--- config.mk ---
export PLATFORM = ihp-sg13g2
export DESIGN_NAME = div_share_arb
export DESIGN_NICKNAME = d
export VERILOG_FILES = /design/src/rtl/div_share_arb_pkg.sv /design/src/rtl/rr_arb_pick.sv /design/src/rtl/div_share_arb.sv
export SDC_FILE = /design/constraint.sdc
export NUM_CORES = 1
export LEC_CHECK = 0
export BUFFER_PORTS_ARGS = -buffer_cell sg13g2_buf_4
export CAP_MARGIN = 15
export CORE_MARGIN = 25
export CORE_UTILIZATION = 55
export DETAILED_ROUTE_END_ITERATION = 10
export GPL_TIMING_DRIVEN = 1
export PLACE_DENSITY = 0.94
export SLEW_MARGIN = 0
export SYNTH_ARGS = -nofsm -noshare
export SYNTH_HDL_FRONTEND = slang
export SYNTH_SLANG_ARGS = --single-unit
export TNS_END_PERCENT = 100
--- constraint.sdc ---
create_clock -name clk -period 3.8 [get_ports clk]
set_input_delay 0.38 -clock clk [delete_from_list [all_inputs] [get_ports clk]]
set_output_delay 0.38 -clock clk [all_outputs]
set_load 0.02 [all_outputs]
--- src/rtl/div_share_arb_pkg.sv ---
// Shared types and helpers for the divider-sharing arbiter.
// State encoding is fixed so the FSM can be decoded from a waveform by its raw value.
package div_share_arb_pkg;

  typedef enum logic [1:0] {
    S_IDLE  = 2'd0,
    S_ISSUE = 2'd1,
    S_WAIT  = 2'd2,
    S_RESP  = 2'd3
  } state_t;

  localparam int DEF_WIDTH   = 8;
  localparam int DEF_N_REQ   = 4;
  localparam int DEF_TIMEOUT = 64;

  // Next requester index after idx, wrapping at n (n need not be a power of two).
  function automatic int wrap_inc(input int idx, input int n);
    return (idx + 1 >= n) ? 0 : idx + 1;
  endfunction

endpackage

--- src/rtl/rr_arb_pick.sv ---
// Combinational round-robin selector: first set request at or after ptr, wrapping.
module rr_arb_pick #(
  parameter  int N_REQ = 4,
  localparam int IW    = $clog2(N_REQ)
) (
  input  logic [N_REQ-1:0] req,
  input  logic [IW-1:0]    ptr,
  output logic [IW-1:0]    grant,
  output logic             any_valid
);

  // Scan from the farthest offset back to ptr so the closest match wins last.
  always_comb begin
    int idx;
    grant     = '0;
    any_valid = 1'b0;
    idx       = 0;
    for (int i = N_REQ - 1; i >= 0; i--) begin
      idx = int'(ptr) + i;
      if (idx >= N_REQ) idx = idx - N_REQ;
      if (req[IW'(idx)]) begin
        grant     = IW'(idx);
        any_valid = 1'b1;
      end
    end
  end

endmodule

--- src/rtl/div_share_arb.sv ---
// Round-robin sequencer sharing one req/ack divider among N_REQ requesters,
// with divide-by-zero bypass and a timeout for a divider that never answers.
module div_share_arb
  import div_share_arb_pkg::*;
#(
  parameter  int WIDTH   = DEF_WIDTH,
  parameter  int N_REQ   = DEF_N_REQ,
  parameter  int TIMEOUT = DEF_TIMEOUT,
  localparam int IW      = $clog2(N_REQ),
  localparam int DW      = 2 * WIDTH
) (
  input  logic                clk,
  input  logic                rst_n,
  input  logic [N_REQ-1:0]    req,
  input  logic [N_REQ*DW-1:0] data_req,
  output logic [N_REQ-1:0]    ack,
  output logic [DW-1:0]       data_ack,
  output logic                err,
  output logic                busy,
  output logic [IW-1:0]       grant_id,
  output logic                div_req,
  output logic [DW-1:0]       div_data_req,
  input  logic                div_ack,
  input  logic [DW-1:0]       div_data_ack
);

  localparam int TW = $clog2(TIMEOUT + 1);

  state_t            state, state_next;
  logic [IW-1:0]     ptr;
  logic [TW-1:0]     timer;
  logic [IW-1:0]     pick;
  logic              any_valid;
  logic [DW-1:0]     pick_data;
  logic [WIDTH-1:0]  pick_a, pick_b;
  logic [N_REQ-1:0]  pick_onehot, grant_onehot;
  logic              expire;

  rr_arb_pick #(.N_REQ(N_REQ)) u_pick (
    .req       (req),
    .ptr       (ptr),
    .grant     (pick),
    .any_valid (any_valid)
  );

  always_comb begin
    pick_data = '0;
    for (int i = 0; i < N_REQ; i++) begin
      if (pick == IW'(i)) pick_data = data_req[i*DW +: DW];
    end
    pick_a       = pick_data[DW-1:WIDTH];
    pick_b       = pick_data[WIDTH-1:0];
    pick_onehot  = N_REQ'(1) << pick;
    grant_onehot = N_REQ'(1) << grant_id;
    // Timer holds cycles already spent in WAIT, so this is the TIMEOUT-th cycle.
    expire       = (timer == TW'(TIMEOUT - 1));
  end

  always_ff @(posedge clk or negedge rst_n) begin
    if (!rst_n) state <= S_IDLE;
    else        state <= state_next;
  end

  always_comb begin
    state_next = state;
    case (state)
      S_IDLE:  if (any_valid) state_next = (pick_b == '0) ? S_RESP : S_ISSUE;
      S_ISSUE: state_next = S_WAIT;
      S_WAIT:  if (div_ack || expire) state_next = S_RESP;
      S_RESP:  state_next = S_IDLE;
      default: state_next = S_IDLE;
    endcase
  end

  // ack and div_req are single-cycle pulses; results and operands hold until replaced.
  always_ff @(posedge clk or negedge rst_n) begin
    if (!rst_n) begin
      ack          <= '0;
      data_ack     <= '0;
      err          <= 1'b0;
      busy         <= 1'b0;
      grant_id     <= '0;
      div_req      <= 1'b0;
      div_data_req <= '0;
      ptr          <= '0;
      timer        <= '0;
    end else begin
      busy    <= (state_next != S_IDLE);
      ack     <= '0;
      div_req <= 1'b0;
      case (state)
        S_IDLE: begin
          if (any_valid) begin
            grant_id <= pick;
            if (pick_b == '0) begin
              data_ack <= {pick_a, {WIDTH{1'b1}}};
              err      <= 1'b1;
              ack      <= pick_onehot;
            end else begin
              div_req      <= 1'b1;
              div_data_req <= pick_data;
            end
          end
        end
        S_ISSUE: timer <= '0;
        S_WAIT: begin
          timer <= timer + TW'(1);
          if (div_ack) begin
            data_ack <= div_data_ack;
            err      <= 1'b0;
            ack      <= grant_onehot;
          end else if (expire) begin
            data_ack <= '0;
            err      <= 1'b1;
            ack      <= grant_onehot;
          end
        end
        S_RESP: ptr <= IW'(wrap_inc(int'(grant_id), N_REQ));
        default: ;
      endcase
    end
  end

endmodule
==> results.toml, run 1 <==
[die]
area_of_the_placeable_core_sq_mm = 0.009907
fp.dieH_um = 151.3
total_die_area_sq_mm = 0.02289
tap_cells = 0
floorplan.initialDensity = 0.5698
row_count = 26
io-pin-count = 128
dieWidth_um = 151.3

[cells_and_area]
final_cell_count_no_fill = 456
drive_above_1_share = 0.3114
synthToLayoutAreaGrowth_pct = 35.52
final_nets = 541
antenna-diode-count = 0

[routing]
drt.antenna.violating_nets = 0
routed_wl_mm = 16.19
drtIter0Drc = 214
drc = 0
metal2_length_mm = 9.875
metal4RoutedLength_um = 895
routed-via-count = 3069
detailedRoute.firstPassIterationCount = 4
detail_route_metal3_wl_mm = 5.420
vias_per_cell = 6.730
wire_per_inst_um = 35.51
topRoutingLayerUsed = "Metal4"

[clock_tree]
cts.clk_slew.worst_paths_ps = 50
cts-buffers-inserted = 9
clock_path_buffers = 2
postCtsSetupBuffers = 0
ctsHoldBuffers = 0
worstSkewPairLatency_ps = 230
post_cts_resized = 0
htree_levels = 3
cts_tree = "built"
cts-root-buf = "sg13g2_buf_4"
cts.sinks = 52

[power_and_ir_drop]
power.share.combinational = 0.470
internal-power_mw = 1.803
power_per_cell_area_mw_per_mm2 = 350.6
switching_power_mw = 0.8788
sequentialPowerShare = 0.452
irDropWorstVdd_mv = 6.436
static-leakage-power_nw = 213.4
total_power_mw = 2.682
swShare = 0.3277
pwr-share-clk = 0.078

[synth]
synth_top_cells_by_count = "52 x sg13g2_dfrbpq_1, 33 x sg13g2_a21oi_1, 31 x sg13g2_o21ai_1"
post_synth_instance_area_sq_mm = 0.005645
synth.net_count = 388
yosys_warn_count = 1
ys_top_cells_by_area = "sg13g2_dfrbpq_1 45%, sg13g2_mux4_1 11%, sg13g2_mux2_1 5.8%, sg13g2_a21oi_1 5.3%, sg13g2_o21ai_1 5.0%"
post-synth-top-area-cell = "sg13g2_dfrbpq_1"
syn_area_per_cell_sq_um = 18.75
synth.yosys.seq_area_share = 0.4513
yosysMostFrequentCell = "sg13g2_dfrbpq_1"
synthesis.instances = 301
synth-main-ff-cell = "sg13g2_dfrbpq_1"
synth.distinct_cells = 31
share_of_the_synthesized_area_in_the_top_cell_type = 0.4513
synth.ff_latch_count = 52

[run_status]
run_status = "finished clean"

[critical_path]
worst_ep_arrival_time_ps = 2780
worstSetupStartpointType = "input pin"
cp_max_fo = 8
critPathCaptureType = "flop"
critPathKind = "in -> reg"
critical_path_rt_ps = 3890

[place]
placement.setup.worst_slack_ps = 981.3
placedCellCount = 443
number_of_buffer_cells_added_on_primary_ports = 127
hpwl_mm = 13.52
routabilityCongestion = 0.5160

[timing]
final.setup_skew_ps = 5.079
worst_setup_margin_ps = 1113
timing_worst_slew_pin_value_ps = 495.0
min_period_ps = 2687
finalCritPeriodShare = 0.7071
slew_violations = 0
setup_tns_ps = 0
setup_viol = 0
max-slew-margin-rel = 0.8026
fmaxAchievable_mhz = 372.1
hold_viol = 0
rsz_0062_raised_after_global_routing = "no"
fanout_violations = 0
finalHoldWorstSlack_ps = 312.0

[global_route]
global_route.overflow_total = 0
antenna_found_initial = 0
grt_util_all_layers = 0.09481
pin_count_of_the_biggest_net_entering_global_routing = 9
first_global_vias = 3052
wire_length_of_the_first_global_routing_pass_mm = 24.36

[hold_path]
worst_hold_path_type = "reg -> reg"

[run]
max_cap_viol_count = 0
[flip-flops by register name, summed over array words and instances (netlist names)]
| signal | count |
|---|---|
| div_data_req | 16 |
| grant_id | 2 |
| div_req | 1 |
| state | 2 |
| data_ack | 16 |
| busy | 1 |
| ack | 4 |
| timer | 7 |
| err | 1 |
| ptr | 2 |
[metal layers]
metal	vias to the layer above	global-route usage
Metal4	0	0.002906
Metal3	124	0.1111
Metal5	-	0
Metal1	1486	-
Metal2	1459	0.2865
[layout make-up]
| cell class | instances | area [sq um] |
|---|---|---|
| repair buffers | 165 | 2119 |
| flip-flops and latches | 52 | 2547 |
| clock buffers | 9 | 130.6 |
| inverters | 6 | 32.66 |
| multi-input cells | 220 | 2798 |
| fillers | 375 | 2257 |
| clock inverters | 4 | 21.77 |
[power by group through the flow]
stage	sequential [mW]	clock [mW]	combinational, mW
after floorplan	1.29	0	0.688
after global placement	1.21	0	1.20
after detailed placement	1.22	0	1.25
after CTS	1.21	0.213	1.26
after global routing	1.23	0.238	1.35
final	1.21	0.210	1.26
[through the flow]
| stage | utilization | area [sq um] |
|---|---|---|
| after floorplan | - | 5645 |
| after CTS | 0.7722 | 7650 |
| after global routing | 0.7722 | 7650 |
| after global placement | 0.7568 | 7497 |
| after detailed placement | 0.7568 | 7497 |
| final | 0.7722 | 7650 |
[path summary, 6_finish.rpt]
| kind | start | endpoint | cells past startpoint | slack, ps |
|---|---|---|---|---|
| max | req[1] | data_ack[9]$_DFFE_PN0P_ | 11 | 1110 |
| min | timer[6]$_DFFE_PN0P_ | timer[6]$_DFFE_PN0P_ | 2 | 310 |
| max reg2reg | ptr[1]$_DFFE_PN0P_ | data_ack[9]$_DFFE_PN0P_ | 10 | 1160 |
| min reg2reg | timer[6]$_DFFE_PN0P_ | timer[6]$_DFFE_PN0P_ | 2 | 310 |
| max in group asynchronous | rst_n | div_data_req[10]$_DFFE_PN0P_ | 5 | 2430 |
| min in group asynchronous | rst_n | data_ack[5]$_DFFE_PN0P_ | 1 | 330 |
[worst max-delay path: stages]
cell,delay (ps)
sg13g2_buf_4,80
sg13g2_nor2b_1,100
sg13g2_a21oi_1,50
sg13g2_a221oi_1,420
sg13g2_buf_1,350
sg13g2_mux4_1,320
sg13g2_nor4_2,400
sg13g2_buf_1,260
sg13g2_buf_1,200
sg13g2_a21oi_1,100
sg13g2_nor3_1,120
[cells in the final DEF (no fill, tap or decap), types with 9 or more instances in the layout]
| cell type | instances |
|---|---|
| sg13g2_dfrbpq_1 | 52 |
| sg13g2_inv_1 | 10 |
| sg13g2_nand3_1 | 9 |
| sg13g2_mux2_1 | 18 |
| sg13g2_a21oi_1 | 33 |
| sg13g2_nand2_1 | 14 |
| sg13g2_nand2b_1 | 13 |
| sg13g2_mux4_1 | 16 |
| sg13g2_nor3_1 | 23 |
| sg13g2_buf_4 | 136 |
| sg13g2_buf_1 | 38 |
| sg13g2_and4_1 | 10 |
| sg13g2_o21ai_1 | 31 |
[logic make-up after synthesis]
kind of cell / Yosys count / synth area share
AO/OA/AOI/OAI: 76 / 0.1311
XOR/XNOR: 1 / 0.002572
buffers and inverters: 29 / 0.05304
flip-flops: 52 / 0.4513
multiplexers: 34 / 0.1659
AND/OR/NAND/NOR: 109 / 0.1961
Note: power is estimated with default switching activity, not from simulation.
==> inputs of run 2 (changes only) <==
Settings changed: CORE_UTILIZATION 55 to 51, PLACE_DENSITY 0.94 to 0.89.
Clock period 3.8 ns to 2.65 ns, I/O delays scaled along.
==> run 2 against run 1 <==
  * Critical path depth fell by 2
  * Core utilization is 5.5 points lower
  * Final area is 0.12% higher
  * Clock-buffer cell count unchanged
  * Sequential cell count stayed put
  * Clock skew rose by 2.2 ps
  * Die area up 5.2%
  * Sequential share of layout area about the same
  * Highest routed layer unchanged
==> results.toml, run 2 (synthesis gave the netlist of run 1 again) <==
[timing]
min_period_ps = 2207
setup_tns_ps = 0
max-slew-margin-rel = 0.8483
setup_viol = 0
fmaxAchievable_mhz = 453.2
final.setup_skew_ps = 7.272
hold_viol = 0
fanout_violations = 0
slew_violations = 0
rsz_0062_raised_after_global_routing = "no"
finalCritPeriodShare = 0.8327
timing_worst_slew_pin_value_ps = 380.3

[clock_tree]
ctsHoldBuffers = 0
worstSkewPairLatency_ps = 240
htree_levels = 3
clock_path_buffers = 2
cts_tree = "built"
cts.clk_slew.worst_paths_ps = 50
postCtsSetupBuffers = 0
post_cts_resized = 0
cts.sinks = 52
cts-root-buf = "sg13g2_buf_4"
cts-buffers-inserted = 9

[cells_and_area]
synthToLayoutAreaGrowth_pct = 35.68
reg.largest.list = "data_ack: 16 flops, div_data_req: 16 flops, timer: 7 flops"
drive_above_1_share = 0.3129
final_cell_mix = "136 x sg13g2_buf_4, 52 x sg13g2_dfrbpq_1, 38 x sg13g2_buf_1"
finish.utilization = 0.7171
layout.cells.most_common = "sg13g2_buf_4"
antenna-diode-count = 0
final_nets = 542

[global_route]
wire_length_of_the_first_global_routing_pass_mm = 22.28
grt_util_all_layers = 0.08445
global_route.overflow_total = 0
pin_count_of_the_biggest_net_entering_global_routing = 9
first_global_vias = 2937
antenna_found_initial = 0

[critical_path]
critical_path_rt_ps = 2760
critPathCaptureType = "flop"
critical_path.reg2reg.startpoint = "ptr[1]$_DFFE_PN0P_"
worst_ep_arrival_time_ps = 2320
cp_max_fo = 8
reg2reg_to = "div_data_req[13]$_DFFE_PN0P_"
worst_setup_path_startpoint = "ptr[1]$_DFFE_PN0P_"
critical_path.endpoint = "div_data_req[13]$_DFFE_PN0P_"
worstSetupStartpointType = "flop"
r2r_setup_slack_ps = 440
r2r_cells = 9
critPathKind = "reg -> reg"

[die]
tap_cells = 0
fp.dieH_um = 155.2
dieWidth_um = 155.2
total_die_area_sq_mm = 0.02409
floorplan.initialDensity = 0.5285
io-pin-count = 128
area_of_the_placeable_core_sq_mm = 0.01068
row_count = 27

[routing]
drtIter0Drc = 247
wire_per_inst_um = 33.64
routed_wl_mm = 15.38
detailedRoute.firstPassIterationCount = 4
drt.antenna.violating_nets = 0
routed-via-count = 3021
vias_per_cell = 6.611
drc = 0

[place]
routabilityCongestion = 0.5094
number_of_buffer_cells_added_on_primary_ports = 127
hpwl_mm = 13.00

[hold_path]
worst_hold_path_type = "in -> async"

[power_and_ir_drop]
irDropWorstVdd_mv = 4.886
power_per_cell_area_mw_per_mm2 = 499.2
static-leakage-power_nw = 255.5

[run]
max_cap_viol_count = 0

[run_status]
run_status = "finished clean"
[run 2: changes by cell type in the layout (fill, tap and decap cells not counted)]
cell | before | now
sg13g2_buf_2 | 0 | 1
[run 2: stage by stage]
step	instance area [sq um]	total power [mW]	hold WS [ps]	setup slack (ps)	std cells
2_1_floorplan	5645	2.836	272.0	925.5	301
6_report	7659	3.823	227.5	443.4	457
5_1_grt	7659	4.024	202.7	322.6	457
4_1_cts	7659	3.832	212.1	442.5	457
3_5_place_dp	7506	3.528	291.2	299.3	444
3_3_place_gp	7506	3.449	286.6	479.8	444
[run 2: final cells by class]
cell class / instances / area (sq um)
clock buffer: 9 / 130.6
clock inverter: 4 / 21.77
fill: 469 / 3021
inverter: 6 / 32.66
multi-input combinational: 220 / 2798
sequential: 52 / 2547
timing repair buffer: 166 / 2128
[run 2: worst min-delay path by stage]
| stage | slack (ps) | cells past startpoint | endpoint |
|---|---|---|---|
| after global placement | 290 | 2 | timer[6]$_DFFE_PN0P_ |
| final | 230 | 1 | data_ack[0]$_DFFE_PN0P_ |
| after CTS | 210 | 2 | err$_DFFE_PN0P_ |
| after detailed placement | 290 | 2 | timer[6]$_DFFE_PN0P_ |
| after global routing | 200 | 1 | data_ack[0]$_DFFE_PN0P_ |
| after floorplan | 270 | 2 | timer[6]$_DFFE_PN0P_ |
[run 2: report_power, final]
group,internal [mW],switching (mW)
logic,0.899,0.881
registers,1.55,0.187
clock network,0.130,0.171
total,2.58,1.24
[run 2: critical path: stages (launching register included)]
cell and delay (ps):
sg13g2_dfrbpq_1 210, sg13g2_nor2b_1 70, sg13g2_a21oi_1 50, sg13g2_a221oi_1 300
sg13g2_buf_1 260, sg13g2_mux4_1 210, sg13g2_nor4_2 360, sg13g2_a21oi_2 220
sg13g2_buf_1 220, sg13g2_mux2_1 180
[run 2: layer usage]
layer	vias to the layer above	track usage	routed length, um
Metal1	1487	-	-
Metal3	120	0.1045	5378
Metal5	-	0	0
Metal4	0	0	629
Metal2	1414	0.2509	9367
